--- config.mk ---
export PLATFORM = ihp-sg13g2
export DESIGN_NAME = pause_frame_tx
export DESIGN_NICKNAME = d
export VERILOG_FILES = /design/src/rtl/pause_frame_tx.sv
export SDC_FILE = /design/constraint.sdc
export NUM_CORES = 1
export LEC_CHECK = 0
export BUFFER_PORTS_ARGS = -buffer_cell sg13g2_buf_2
export CAP_MARGIN = 5
export CORE_MARGIN = 22
export CORE_UTILIZATION = 59
export CTS_CLUSTER_DIAMETER = 60
export DETAILED_ROUTE_END_ITERATION = 12
export PLACE_DENSITY = 0.89
export RECOVER_POWER = 25
export SLEW_MARGIN = 20
export SYNTH_ARGS = -nofsm -noshare
export SYNTH_HDL_FRONTEND = slang
export SYNTH_SLANG_ARGS = --single-unit
--- constraint.sdc ---
create_clock -name tx_clk -period 1.7 [get_ports tx_clk]
set_input_delay 0.17 -clock tx_clk [delete_from_list [all_inputs] [get_ports tx_clk]]
set_output_delay 0.17 -clock tx_clk [all_outputs]
set_load 0.1 [all_outputs]
--- src/rtl/pause_frame_tx.sv ---
// IEEE 802.3x PAUSE frame generator: turns a one-cycle pause request into a byte stream.
// Define PAUSE_FCS_EN to append a CRC-32 FCS; otherwise the MAC appends it.
module pause_frame_tx #(
    parameter logic [47:0] SRC_MAC = 48'h020000000001
) (
    input  logic        tx_clk,
    input  logic        rstn,
    input  logic        tx_pause_req,
    input  logic [15:0] tx_pause_val,
    input  logic [47:0] tx_pause_dest_addr,
    output logic [7:0]  pf_tdata,
    output logic        pf_tvalid,
    input  logic        pf_tready,
    output logic        pf_tlast,
    output logic        tx_pause_busy,
    output logic        tx_pause_done
);

    typedef enum logic [1:0] {S_IDLE, S_HDR, S_PAD, S_FCS} state_t;

`ifdef PAUSE_FCS_EN
    localparam logic [5:0] LAST_IDX = 6'd63;
`else
    localparam logic [5:0] LAST_IDX = 6'd59;
`endif

    state_t      state, state_n;
    logic [5:0]  cnt, cnt_n, nidx;
    logic [47:0] dest_q, dest_n, pend_dest, pdest_n;
    logic [15:0] val_q, val_n, pend_val, pval_n;
    logic        pend_flag, pend_n, restart, restart_n;
    logic [7:0]  tdata_n;
    logic        tvalid_n, tlast_n, busy_n, done_n;
    logic        hs, start;
`ifdef PAUSE_FCS_EN
    logic [31:0] crc_q, crc_n, crc_upd;

    function automatic logic [31:0] crc_byte(input logic [31:0] c, input logic [7:0] b);
        logic [31:0] r;
        r = c ^ {24'h000000, b};
        for (int i = 0; i < 8; i++)
            r = r[0] ? ((r >> 1) ^ 32'hEDB88320) : (r >> 1);
        return r;
    endfunction
`endif

    // Header bytes 0..17 from the latched fields; everything beyond is zero padding.
    function automatic logic [7:0] hdr_byte(input logic [5:0] idx, input logic [47:0] da,
                                            input logic [15:0] v);
        logic [47:0] sh;
        logic [5:0]  k;
        hdr_byte = 8'h00;
        sh = '0;
        k = idx - 6'd6;
        if (idx < 6'd6) begin
            sh = da << {idx[2:0], 3'b000};
            hdr_byte = sh[47:40];
        end else if (idx < 6'd12) begin
            sh = SRC_MAC << {k[2:0], 3'b000};
            hdr_byte = sh[47:40];
        end else begin
            case (idx)
                6'd12:   hdr_byte = 8'h88;
                6'd13:   hdr_byte = 8'h08;
                6'd15:   hdr_byte = 8'h01;
                6'd16:   hdr_byte = v[15:8];
                6'd17:   hdr_byte = v[7:0];
                default: hdr_byte = 8'h00;
            endcase
        end
    endfunction

    always_comb begin
        state_n   = state;
        cnt_n     = cnt;
        dest_n    = dest_q;
        val_n     = val_q;
        pdest_n   = pend_dest;
        pval_n    = pend_val;
        pend_n    = pend_flag;
        restart_n = restart;
        tdata_n   = pf_tdata;
        tvalid_n  = pf_tvalid;
        tlast_n   = pf_tlast;
        busy_n    = tx_pause_busy;
        done_n    = 1'b0;
        start     = 1'b0;
        nidx      = cnt + 6'd1;
        hs        = pf_tvalid & pf_tready;
`ifdef PAUSE_FCS_EN
        crc_n     = crc_q;
        crc_upd   = crc_byte(crc_q, pf_tdata);
`endif
        case (state)
            S_IDLE: begin
                // A restart carries fields already copied from the pending slot at completion.
                if (restart) begin
                    start     = 1'b1;
                    restart_n = 1'b0;
                    if (tx_pause_req) begin
                        pdest_n = tx_pause_dest_addr;
                        pval_n  = tx_pause_val;
                        pend_n  = 1'b1;
                    end
                end else if (tx_pause_req) begin
                    start  = 1'b1;
                    dest_n = tx_pause_dest_addr;
                    val_n  = tx_pause_val;
                end
            end
            default: begin
                if (tx_pause_req) begin
                    pdest_n = tx_pause_dest_addr;
                    pval_n  = tx_pause_val;
                    pend_n  = 1'b1;
                end
                if (hs) begin
                    if (cnt == LAST_IDX) begin
                        state_n  = S_IDLE;
                        cnt_n    = 6'd0;
                        tdata_n  = 8'h00;
                        tvalid_n = 1'b0;
                        tlast_n  = 1'b0;
                        done_n   = 1'b1;
                        if (tx_pause_req) begin
                            dest_n    = tx_pause_dest_addr;
                            val_n     = tx_pause_val;
                            pend_n    = 1'b0;
                            restart_n = 1'b1;
                        end else if (pend_flag) begin
                            dest_n    = pend_dest;
                            val_n     = pend_val;
                            pend_n    = 1'b0;
                            restart_n = 1'b1;
                        end else begin
                            busy_n = 1'b0;
                        end
                    end else begin
                        cnt_n   = nidx;
                        tlast_n = (nidx == LAST_IDX);
                        tdata_n = hdr_byte(nidx, dest_q, val_q);
                        if (cnt == 6'd17)
                            state_n = S_PAD;
`ifdef PAUSE_FCS_EN
                        if (cnt <= 6'd59)
                            crc_n = crc_upd;
                        if (cnt == 6'd59)
                            state_n = S_FCS;
                        // Byte 60 needs the CRC including byte 59, which is only in crc_upd yet.
                        if (nidx == 6'd60)
                            tdata_n = ~crc_upd[7:0];
                        else if (nidx > 6'd60) begin
                            case (nidx[1:0])
                                2'd1:    tdata_n = ~crc_q[15:8];
                                2'd2:    tdata_n = ~crc_q[23:16];
                                default: tdata_n = ~crc_q[31:24];
                            endcase
                        end
`endif
                    end
                end
            end
        endcase

        if (start) begin
            state_n  = S_HDR;
            cnt_n    = 6'd0;
            tvalid_n = 1'b1;
            tlast_n  = 1'b0;
            busy_n   = 1'b1;
            tdata_n  = restart ? dest_q[47:40] : tx_pause_dest_addr[47:40];
`ifdef PAUSE_FCS_EN
            crc_n    = 32'hFFFFFFFF;
`endif
        end
    end

    always_ff @(posedge tx_clk or negedge rstn) begin
        if (!rstn) begin
            state         <= S_IDLE;
            cnt           <= 6'd0;
            dest_q        <= '0;
            val_q         <= '0;
            pend_dest     <= '0;
            pend_val      <= '0;
            pend_flag     <= 1'b0;
            restart       <= 1'b0;
            pf_tdata      <= 8'h00;
            pf_tvalid     <= 1'b0;
            pf_tlast      <= 1'b0;
            tx_pause_busy <= 1'b0;
            tx_pause_done <= 1'b0;
`ifdef PAUSE_FCS_EN
            crc_q         <= '0;
`endif
        end else begin
            state         <= state_n;
            cnt           <= cnt_n;
            dest_q        <= dest_n;
            val_q         <= val_n;
            pend_dest     <= pdest_n;
            pend_val      <= pval_n;
            pend_flag     <= pend_n;
            restart       <= restart_n;
            pf_tdata      <= tdata_n;
            pf_tvalid     <= tvalid_n;
            pf_tlast      <= tlast_n;
            tx_pause_busy <= busy_n;
            tx_pause_done <= done_n;
`ifdef PAUSE_FCS_EN
            crc_q         <= crc_n;
`endif
        end
    end

endmodule
# --- Yosys cells after proc, flatten, opt, wreduce, memory -nomap -nowiden ---
# Index checks and enable logic that the tools add are counted.
op_classes:
  shifts: 2
  order_cmp: 2
  muxes: 69
  eq_ne: 15
  n_reduce_logical: 13
  addsub: 2
  bitwise: 1
ops:
  columns: ["operator", "count"]
  rows:
  - ["$mux 48", 10]
  - ["$mux 16", 10]
  - ["$mux 8", 7]
  - ["$shl 42x6->48 const A", 1]
  - ["$shl 48x6->48", 1]
  - ["$pmux 8 s5", 1]
  - ["$mux 1", 32]
  - ["$mux 6", 4]
  - ["$eq 6x4->1 const B", 3]
  - ["$eq 6x5->1 const B", 3]
  - ["$eq 6x6->1 const B", 2]
  - ["$mux 2", 5]
  - ["$reduce_and 5->1", 2]
  - ["$reduce_and 3->1", 3]
  - ["$ne 2x2->1 const B", 4]
  - ["$reduce_bool 2->1", 4]
  - ["$add 6x1->6 const B", 1]
  - ["$lt 6x3->1 const B", 1]
  - ["$lt 6x4->1 const B", 1]
  - ["$reduce_bool 3->1", 2]
  - ["$ne 2x1->1 const B", 2]
  - ["$ne 3x3->1 const B", 1]
  - ["$sub 3x3->3 const B", 1]
  - ["$logic_not 2->1", 1]
  - ["other kinds (2)", 2]
totals:
  regBits: 150
  output_inout_bits: 12
  inputBits: 68
  elab_cells: 117

# --- Logic depth before layout (Yosys ltp) ---
# Gate-level depths: netlist of the first run.
logic_depth:
  ltp_word: 9
  mapped_depth: 8
  ltp_nobuf: 5

# --- Least setup slack after synthesis of the first run ---
# OpenSTA, ideal clock, no wires.
synth_timing:
  kind: "flip-flop to flip-flop"
  startpoint: "register pf_tvalid"
  endpoint: "register dest_q[10]"
  slack_ps: 210
  setup_time_ps: 122
  required_ps: 1578
  arrival_time_ps: 1368
  path_buffers: 3
  period_less_slack_ps: 1490
  path_stages_with_launch: 8
  path_cell_list: "dfrbpq_1 -> and3_1 -> buf_1 -> a22oi_1 -> a21oi_2 -> buf_16 -> buf_16 -> mux2_1"
synth_via:
  elab_chain_cells: 3
synth_lines:
  columns: ["element", "line_no", "source"]
  rows:
  - ["start: declaration", "12", "output logic pf_tvalid,"]
  - ["start signal: assignment", "206", "pf_tvalid <= tvalid_n;"]
  - ["$and 1x1->1", "89", "hs = pf_tvalid & pf_tready;"]
  - ["$reduce_bool 2->1 (no line)", null, null]
  - ["$reduce_and 5->1 (no line)", null, null]
  - ["end signal: assignment", "199", "dest_q <= dest_n;"]
  - ["end: declaration", "29", "logic [47:0] dest_q, dest_n, pend_dest, pdest_n;"]
# Every way passes these cells.
# A chain may end at the register's enable or synchronous reset.

# --- Final worst setup path of the first run ---
layout_timing:
  startpoint: "register cnt[0]"
  endpoint: "register dest_q[3]"
layout_via:
  elab_chain_cells: 3
  elab_cells_between_ends: 4
  cone_classes: "eq/ne: 2; reduce/logical: 2"
layout_lines:
  columns: ["element", "line_no", "source"]
  rows:
  - ["start: declaration", "28", "logic [5:0] cnt, cnt_n, nidx;"]
  - ["start signal: assignment", "198", "cnt <= cnt_n;"]
  - ["$eq 6x6->1 *", "118", "if (cnt == LAST_IDX) begin"]
  - ["$ne 3x3->1 (no line) / $reduce_bool 2->1 (equally long branches)", null, null]
  - ["$reduce_and 5->1 (no line) *", null, null]
# Every way passes the cells marked *; elsewhere a longest branch is shown, timed or not.

==> metrics.cfg, run 1 <==
[power]
power.total_w = 0.0107
pwr_density_cell_nw_per_um2 = 649
vdd_drop_max_uv = 7160
p_clk_share_pct = 38.0
p_int_w = 0.00851
power.switching_w = 0.00220
seqPwrFrac_pct = 49.1
combPwrFrac_pct = 12.9
cellLeakagePower_nw = 522
swShare_pct = 20.6

[routing]
wl_per_cell_um = 34.9
routed_wirelength_mm = 27.8
drcViolationCount = 0
drtIter0Drc = 390
dr.pass1.iters = 4
vias_per_cell = 6.97
via_count = 5533
drtAntennaViolNets = 0

[final_layout]
regArea_um2 = 7350
antenna_cells = 0
final_cell_mix = mux2_1, dfrbpq_1, buf_2
nFillCells = 759
multiInputGateArea_um2 = 5340
final_common_cell = mux2_1
fin_nets = 854
area_growth_pct = 23.5
drive_above_1_share_pct = 18.3
fin_area_um2 = 16500

[global_route]
grt_max_degree = 17
grt_pass1_vias = 5755
metal3_usage_pct = 14.1
grt_use_metal4_pct = 0.685
antenna_found_initial = 0
grt_usage_pct = 9.85
grtUsagemetal2_pct = 26.0
grt_first_pass_wirelength_mm = 42.8
globalRoute.totalOverflow = 0
top_usage_layer = Metal2

[sta]
rsz0062_at_grt = false
final_hold_viol_count = 0
whs_ps = 24.6
fin_worst_skew_ps = 12.2
fin_ws_ps = 125
min_period_ps = 1570
max_freq_mhz = 635
setup_violations = 0
slew_headroom_pct = 85.5
finalCritPeriodShare_pct = 92.6
tns_ps = 0
drv_fanout = 1
tightest_slew_ps = 365
maxSlewViolCount = 0

[status]
status = complete, but fails checks
failed_checks = fanout limit

[clocking]
clockBufferDepth = 3
cts.sinks = 150
clock_latency_ps = 370
cts_tree = built
ctsRootBufferMaster = buf_8
cts_resized = 0
cts_setup_buffers = 0
clk_pin_slew_ps = 30
htree_levels = 5
cts_buffers = 49

[floorplan]
core-area_um2 = 22100
die_area_um2 = 37800
start_util_pct = 60.4
die_y_um = 195
fp.dieW_um = 195
placementRows = 39
nWellTaps = 0
ios = 80

[worst_setup_path]
endpoint = dest_q[3]
path_class = reg -> reg
rr_worst_depth = 7
worstPathCellList = nand2_2 -> nor4_2 -> nand3_1 -> a21oi_2 -> buf_4 -> buf_1 -> mux2_1
cp-start-kind = flip-flop
cp.required_ps = 1950
end_kind = flip-flop
critPathMaxFanout = 8
arrival_ps = 1820
r2r_setup_slack_ps = 130
critPathMaxStageDelay_ps = 250
r2r_start = cnt[0]
cp_slowest_cell = dfrbpq_1
r2r-end = dest_q[3]
worstSetupStartpoint = cnt[0]

[yosys]
netlist_area_um2 = 13400
synth_nets = 636
yosysWarnings = 1
ys_seq_area_share_pct = 55.0
syn_inst = 568
synth-main-ff-cell = dfrbpq_1
syn_avg_cell_area_um2 = 23.5
ys_ff_latch = 150
ys_types = 30

[min_path]
hold_path_class = in -> reg

[placed_design]
dp_slack_ps = 179
dpl-instance-area_um2 = 14100
hpwlAfterDp_mm = 18.8
gp_congestion = 0.510
io_buffers = 79

[run]
cap_violations = 0

==> state kept, by name (all words and copies together), names as in the netlist <==
register and cells:
cnt 6, dest_q 48, pend_dest 48, pend_flag 1, pend_val 16, pf_tdata 8
pf_tlast 1, pf_tvalid 1, restart 1, state 2, tx_pause_busy 1, tx_pause_done 1
val_q 16
==> worst min-delay path by stage <==
stage          depth (start not counted)                    from             to  slack, ps
2_1_floorplan                          0                    rstn         cnt[0]        270
3_3_place_gp                           2                state[1]       state[1]        300
3_5_place_dp                           1           tx_pause_busy  tx_pause_busy        310
4_1_cts                                2  tx_pause_dest_addr[31]  pend_dest[31]          2
5_1_grt                                2  tx_pause_dest_addr[41]  pend_dest[41]          3
6_report                               2  tx_pause_dest_addr[17]  pend_dest[17]         20
==> stage by stage <==
stage	utilization, %	cells
2_1_floorplan	-	568
3_3_place_gp	63.7	681
3_5_place_dp	63.7	681
4_1_cts	74.3	789
5_1_grt	74.6	794
6_report	74.6	794
==> power by group through the flow <==
stage / Sequential [W] / Clock (W) / Combinational (W)
6_report: 0.00526 / 0.00407 / 0.00138
4_1_cts: 0.00526 / 0.00407 / 0.00135
3_3_place_gp: 0.00527 / 0 / 0.00123
2_1_floorplan: 0.00543 / 0 / 0.000739
5_1_grt: 0.00528 / 0.00425 / 0.00148
3_5_place_dp: 0.00529 / 0 / 0.00126
==> synthesized netlist by cell type, types with 5 or more instances <==
cell      instances  area, um^2
dfrbpq_1        150        7350
a221oi_1         21         305
buf_16            7         318
a21oi_1          12         109
a22oi_1          13         141
nand2_1          16         116
nor2_1           23         167
o21ai_1          25         227
inv_1             9        49.0
mux2_1          208        3770
nand2b_1         10        90.7
buf_1            32         232
and3_1            5        63.5
a21o_1            6        76.2
==> kinds of logic (layout without fill, tap and decap cells) <==
family                    Yosys count  in the layout  share of synthesized area [%]
DFF                               150            150                           55.0
and+or+nand+nor                    77             77                           5.05
xor gates and xnor gates            1              1                          0.109
AOI/OAI and AO/OA                  78             78                           6.52
muxes                             208            208                           28.2
buffers and inverters              54            280                           5.13
==> worst max-delay path: cells and delay by family, from the launching register on <==
kind                   cells  cell delay, ps
buffers and inverters      2             360
muxes                      1             220
AOI/OAI and AO/OA          1             120
and+or+nand+nor            3             500
DFF                        1             250
==> final cells by class <==
| cell class | instances | area share (%) |
|---|---|---|
| Multi-Input combinational cell | 364 | 32.3 |
| Inverter | 10 | 0.341 |
| Clock buffer | 49 | 9.11 |
| Sequential cell | 150 | 44.5 |
| Timing Repair Buffer | 211 | 13.4 |
| Clock inverter | 10 | 0.330 |
==> per-layer routing <==
metal,routed length [um],vias to the layer above
Metal4,1740,4
Metal2,14800,2621
Metal1,-,2641
Metal3,11100,267
Metal5,43,-
==> what timing repair did <==
item                                    4_1_cts  5_1_grt
endpoints found under the setup margin        0        0
hold buffers                                 49        5
hold endpoints to repair                     49        5
No activity file was read; power rests on OpenSTA's default activity.
==> run 2: changes to the inputs <==
--- a/config.mk
+++ b/config.mk
@@ -11,7 +11,7 @@
 export CORE_UTILIZATION = 59
 export CTS_CLUSTER_DIAMETER = 60
 export DETAILED_ROUTE_END_ITERATION = 12
-export PLACE_DENSITY = 0.89
+export PLACE_DENSITY = 0.83
 export RECOVER_POWER = 25
 export SLEW_MARGIN = 20
 export SYNTH_ARGS = -nofsm -noshare
==> constraint.sdc (replaced) <==
create_clock -name tx_clk -period 1.7 [get_ports tx_clk]
set_input_delay 0.17 -clock tx_clk [delete_from_list [all_inputs] [get_ports tx_clk]]
set_output_delay 0.17 -clock tx_clk [all_outputs]
set_load 0.005 [all_outputs]
==> run 2 against run 1 <==
The run still ends with fanout limit unresolved; maximum frequency up 1.8%; critical path depth is 1 lower; non-clock buffer count up 4; worst setup slack gained 28 ps; clock power about the same; first-iteration DRC count fell by 11%; via count decreased by 1.4%; sequential power is essentially flat; final cell count is 0.50% higher; sequential share of layout area about the same; combinational power down 16%; global-route usage fell by 0.47 points; critical path type unchanged; largest cell class unchanged.
==> metrics.cfg, run 2 (same netlist as run 1, synthesis figures left out) <==
[clocking]
clk_pin_slew_ps = 30  ; about the same
ctsRootBufferMaster = buf_8
cts_resized = 0  ; unchanged
cts_tree = built
clockBufferDepth = 3  ; unchanged
htree_levels = 5  ; unchanged
cts_buffers = 49  ; unchanged
cts.sinks = 150  ; unchanged
clock_latency_ps = 370  ; about the same

[worst_setup_path]
cp-start-kind = flip-flop
end_kind = flip-flop
arrival_ps = 1760  ; -60 ps
critPathMaxFanout = 8  ; unchanged
cp.required_ps = 1920  ; -30 ps
cp_slowest_cell = o21ai_1
worstPathCellList = buf_1 -> and3_1 -> nand2_1 -> o21ai_1 -> nand2_1 -> a221oi_1
critPathMaxStageDelay_ps = 330  ; +80 ps
crit_top_cell = nand2_1
path_class = reg -> reg

[sta]
min_period_ps = 1550  ; -28.4 ps
setup_violations = 0  ; unchanged
maxSlewViolCount = 0  ; unchanged
tightest_slew_ps = 369  ; +4.03 ps
fin_worst_skew_ps = 12.4  ; +0.159 ps
rsz0062_at_grt = false
whs_ps = 26.7  ; +2.03 ps
final_hold_viol_count = 0  ; unchanged
drv_fanout = 1  ; unchanged
max_freq_mhz = 647  ; +1.8%
slew_headroom_pct = 85.3  ; -0.16 points
tns_ps = 0  ; unchanged
finalCritPeriodShare_pct = 91.0  ; -1.7 points

[final_layout]
antenna_cells = 0  ; unchanged
regArea_um2 = 7350  ; unchanged
drive_above_1_share_pct = 17.9  ; -0.34 points
fin_nets = 858  ; +0.47%
final_common_cell = mux2_1
final_cell_mix = mux2_1, dfrbpq_1, buf_2
multiInputGateArea_um2 = 5340  ; unchanged
area_growth_pct = 23.6  ; about the same
layout.cells.non_filler = 798  ; +0.50%
nFillCells = 795  ; +4.7%
top_regs = dest_q: 48 flops, pend_dest: 48 flops

[routing]
top_layer_used = Metal5
metal2_length_mm = 13.7  ; -7.4%
drcViolationCount = 0  ; unchanged
wl_metal3_mm = 11.3  ; +1.3%
vias_per_cell = 6.84  ; -1.9%
dr.pass1.iters = 4  ; unchanged
dr_wl_metal4_mm = 1.26  ; -27%
drtIter0Drc = 347  ; -11%
routed_wirelength_mm = 26.3  ; -5.1%
via_count = 5457  ; -1.4%
wl_per_cell_um = 33.0  ; -5.6%
drtAntennaViolNets = 0  ; unchanged

[floorplan]
core-area_um2 = 22100  ; unchanged
fp.dieW_um = 195  ; unchanged
nWellTaps = 0  ; unchanged
ios = 80  ; unchanged
die_area_um2 = 37800  ; unchanged
start_util_pct = 60.4  ; unchanged
placementRows = 39  ; unchanged
die_y_um = 195  ; unchanged

[run]
cap_violations = 0  ; unchanged

[power]
power.switching_w = 0.00195  ; -12%
p_int_w = 0.00851  ; about the same
pwr_density_cell_nw_per_um2 = 632  ; -2.6%
combPwrFrac_pct = 11.1  ; -1.8 points
swShare_pct = 18.6  ; -1.9 points
p_clk_share_pct = 38.7  ; +0.7 points
cellLeakagePower_nw = 513  ; -1.7%
seqPwrFrac_pct = 50.2  ; +1.1 points
vdd_drop_max_uv = 12200  ; +71%

[placed_design]
dp_cells = 685  ; +0.59%
io_buffers = 79  ; unchanged
hpwlAfterDp_mm = 19.3  ; +2.3%
gp_congestion = 0.547  ; +7.4%

[global_route]
grt_pass1_vias = 5814  ; +1.0%
grt_usage_pct = 9.38  ; -0.47 points
grt_max_degree = 17  ; unchanged
grt_first_pass_wirelength_mm = 41.0  ; -4.2%
antenna_found_initial = 0  ; unchanged
globalRoute.totalOverflow = 0  ; unchanged

[status]
status = complete, but fails checks
failed_checks = fanout limit

[min_path]
hold_path_class = in -> reg

## run 2: changes by cell type in the layout (fill, tap and decap cells not counted), sizes merged
cell  before  now
buf      206  210
## run 2: path summary, 6_finish.rpt
| check | endpoint | startpoint | slack, ps | cells after the start |
|---|---|---|---|---|
| min in group asynchronous | pend_val[2] | rstn | 140 | 1 |
| setup / recovery | pf_tdata[5] | cnt[1] | 150 | 6 |
| setup reg to reg | pf_tdata[5] | cnt[1] | 150 | 6 |
| hold / removal | pend_dest[5] | tx_pause_dest_addr[5] | 30 | 2 |
| hold reg to reg | tx_pause_busy | tx_pause_busy | 310 | 1 |
| max in group asynchronous | dest_q[41] | rstn | 1020 | 4 |
## run 2: area by class of cell
type / instances / share of cell area (%)
multi-input combinational: 364 / 32.3
inverter: 10 / 0.340
clock buffer: 49 / 9.10
clock inverter: 10 / 0.329
sequential: 150 / 44.5
timing repair buffer: 215 / 13.5
## run 2: power groups by stage
stage | Combinational [W] | Clock, W | Sequential, W
after floorplan | 0.000739 | 0 | 0.00522
after global placement | 0.00102 | 0 | 0.00527
after detailed placement | 0.00106 | 0 | 0.00528
after CTS | 0.00114 | 0.00407 | 0.00525
after global routing | 0.00125 | 0.00425 | 0.00527
final | 0.00116 | 0.00404 | 0.00525
## run 2: metrics by stage
stage	power [W]	utilization [%]	worst slack, ps	cell area [um^2]
floorplan	0.00596	-	395	13400
global placement	0.00629	63.6	326	14100
global route	0.0108	74.6	49.2	16500
detailed placement	0.00634	63.6	213	14100
finish	0.0105	74.6	154	16500
CTS	0.0105	74.5	201	16500
## run 2: layer usage
metal,vias to the layer above,global-route usage (%)
Metal1,2657,-
Metal4,3,0.314
Metal2,2611,23.9
Metal5,-,0
Metal3,186,14.4
## run 2: what timing repair did
action,4_1_cts,5_1_grt
setup buffers,0,0
hold buffers,52,2
endpoints found under the hold margin,52,2
## run 2: critical path: cells and delay by family (launching register included)
| family | cells | cell delay [ps] |
|---|---|---|
| and+or+nand+nor | 3 | 480 |
| AOI/OAI and AO/OA | 2 | 530 |
| buffers and inverters | 1 | 170 |
| DFF | 1 | 230 |
==> run 3: changes to the inputs <==
--- a/config.mk
+++ b/config.mk
@@ -8,12 +8,13 @@
 export BUFFER_PORTS_ARGS = -buffer_cell sg13g2_buf_2
 export CAP_MARGIN = 5
 export CORE_MARGIN = 22
-export CORE_UTILIZATION = 59
+export CORE_UTILIZATION = 60
 export CTS_CLUSTER_DIAMETER = 60
 export DETAILED_ROUTE_END_ITERATION = 12
-export PLACE_DENSITY = 0.83
+export PLACE_DENSITY = 0.85
 export RECOVER_POWER = 25
 export SLEW_MARGIN = 20
 export SYNTH_ARGS = -nofsm -noshare
 export SYNTH_HDL_FRONTEND = slang
 export SYNTH_SLANG_ARGS = --single-unit
+export TNS_END_PERCENT = 50
==> constraint.sdc (replaced) <==
create_clock -name tx_clk -period 1.85 [get_ports tx_clk]
set_input_delay 0.185 -clock tx_clk [delete_from_list [all_inputs] [get_ports tx_clk]]
set_output_delay 0.185 -clock tx_clk [all_outputs]
set_load 0.005 [all_outputs]
==> run 3 against run 2 <==
The flow still finishes with violations (fanout limit); cell area fell by 1.7%; sequential share of layout area rose by 0.78 points; global-route usage rose by 0.21 points; first-iteration DRC count fell by 8.6%; largest power group unchanged.
==> metrics.cfg, run 3 (same netlist as run 1, synthesis figures left out) <==
[status]
status = complete, but fails checks
failed_checks = fanout limit

[final_layout]
top_regs = dest_q: 48 flops, pend_dest: 48 flops
fin_nets = 843  ; -1.7%
nFillCells = 797  ; +0.25%
antenna_cells = 0  ; unchanged
final_common_cell = mux2_1
fin_util_pct = 74.1  ; -0.58 points
area_growth_pct = 21.5
fin_area_um2 = 16200  ; -1.7%
final_cell_mix = mux2_1, dfrbpq_1, buf_2
drive_above_1_share_pct = 17.8  ; -0.17 points

[global_route]
grt_first_pass_wirelength_mm = 39.9  ; -2.7%
globalRoute.totalOverflow = 0  ; unchanged
grt_max_degree = 17  ; unchanged
antenna_found_initial = 0  ; unchanged
grt_usage_pct = 9.59  ; +0.21 points
grt_pass1_vias = 5500  ; -5.4%

[worst_setup_path]
cp.required_ps = 2060  ; +140 ps
rr_worst_depth = 8  ; +2
cp-start-kind = flip-flop
end_kind = flip-flop
arrival_ps = 1870  ; +110 ps
cp_slowest_cell = dfrbpq_1
r2r_setup_slack_ps = 190  ; +40 ps
worstPathCellList = buf_2 -> buf_1 -> buf_1 -> mux2_1 -> a22oi_1 -> a21oi_1 -> nand2_1 -> a221oi_1
critPathMaxFanout = 8  ; unchanged
r2r-end = pf_tdata[2]
path_class = reg -> reg
critPathMaxStageDelay_ps = 260  ; -70 ps
r2r_start = cnt[2]
crit_top_cell = buf_1

[floorplan]
core-area_um2 = 21900  ; -0.96%
fp.dieW_um = 193  ; -0.65%
die_y_um = 193  ; -0.65%
die_area_um2 = 37400  ; -1.3%
start_util_pct = 61.0  ; +0.58 points
ios = 80  ; unchanged
nWellTaps = 0  ; unchanged
placementRows = 39  ; unchanged

[min_path]
hp-start = tx_pause_val[4]
hold_path_class = in -> reg
min_path_cells = 2  ; unchanged
hold_end = pend_val[4]

[routing]
vias_per_cell = 6.75  ; -1.2%
routed_wirelength_mm = 26.1  ; -0.91%
drtIter0Drc = 317  ; -8.6%
drcViolationCount = 0  ; unchanged
via_count = 5289  ; -3.1%
drtAntennaViolNets = 0  ; unchanged
dr.pass1.iters = 5  ; +1
wl_per_cell_um = 33.3  ; +0.99%

[sta]
tightest_slew_ps = 326  ; -42.5 ps
finalCritPeriodShare_pct = 89.5  ; -1.5 points
final_hold_viol_count = 0  ; unchanged
maxSlewViolCount = 0  ; unchanged
setup_violations = 0  ; unchanged
min_period_ps = 1660  ; +109 ps
drv_fanout = 1  ; unchanged
slew_headroom_pct = 87.0  ; +1.7 points
max_freq_mhz = 604  ; -6.6%
fin_ws_ps = 194  ; +40.6 ps
tns_ps = 0  ; unchanged
rsz0062_at_grt = false
fin_worst_skew_ps = 5.91  ; -6.48 ps

[power]
vdd_drop_max_uv = 11100  ; -9.3%
pwr_density_cell_nw_per_um2 = 591  ; -6.6%
cellLeakagePower_nw = 513  ; about the same
power.total_w = 0.00960  ; -8.2%

[clocking]
cts_resized = 0  ; unchanged
htree_levels = 5  ; unchanged
clock_latency_ps = 370  ; about the same
ctsRootBufferMaster = buf_8
clockBufferDepth = 3  ; unchanged
cts_buffers = 49  ; unchanged
cts_tree = built
clk_pin_slew_ps = 30  ; about the same
cts.sinks = 150  ; unchanged

[placed_design]
dp_slack_ps = 298  ; +84.9 ps
io_buffers = 79  ; unchanged
hpwlAfterDp_mm = 18.5  ; -4.0%
gp_congestion = 0.506  ; -7.6%
dpl-instance-area_um2 = 14100  ; about the same

[run]
cap_violations = 0  ; unchanged

run 3: area by class of cell:
class	count	area, um^2	area share (%)
clock buffers	49	1500	9.26
multi-input cells	364	5340	32.8
inverters	10	56.2	0.346
clock inverters	10	54.4	0.335
flip-flops and latches	150	7350	45.2
repair buffers	200	1950	12.0
run 3: how the worst max path moves through the flow:
| stage | from | to | slack, ps | depth (start not counted) |
|---|---|---|---|---|
| global placement | cnt[2] | pf_tdata[2] | 340 | 8 |
| global route | cnt[2] | pf_tdata[2] | 110 | 8 |
| CTS | cnt[2] | pf_tdata[6] | 270 | 8 |
| floorplan | cnt[1] | dest_q[10] | 550 | 8 |
| detailed placement | cnt[2] | pf_tdata[4] | 300 | 8 |
| finish | cnt[2] | pf_tdata[2] | 190 | 8 |
run 3: worst max-delay path: cells and delay by family (launching register included):
kind / cells / cell delay [ps]
multiplexers: 1 / 160
AND/OR/NAND/NOR: 1 / 90
buffers and inverters: 3 / 620
flip-flops: 1 / 260
AO/OA/AOI/OAI: 3 / 370
run 3: stage by stage:
step | hold WS (ps) | cells
2_1_floorplan | 278 | 568
4_1_cts | 0.272 | 767
3_3_place_gp | 301 | 688
5_1_grt | -0.115 | 783
3_5_place_dp | 309 | 688
6_report | 21.2 | 783
run 3: timing repair:
| item | 4_1_cts | 5_1_grt |
|---|---|---|
| hold buffers | 20 | 16 |
| endpoints found under the setup margin | 0 | 0 |
| endpoints found under the hold margin | 20 | 16 |
| setup buffers | 0 | 0 |
run 3: per-layer routing:
layer / wire length [um] / track usage [%] / vias up
Metal1: - / - / 2620
Metal4: 1020 / 0.244 / 4
Metal2: 14600 / 26.0 / 2501
Metal5: 46 / 0 / -
Metal3: 10500 / 13.6 / 164
run 3: power breakdown:
part	total [W]	switching (W)	internal (W)
clock network	0.00374	0.00116	0.00258
logic	0.00103	0.000513	0.000521
registers	0.00483	0.000129	0.00470
total	0.00960	0.00180	0.00780
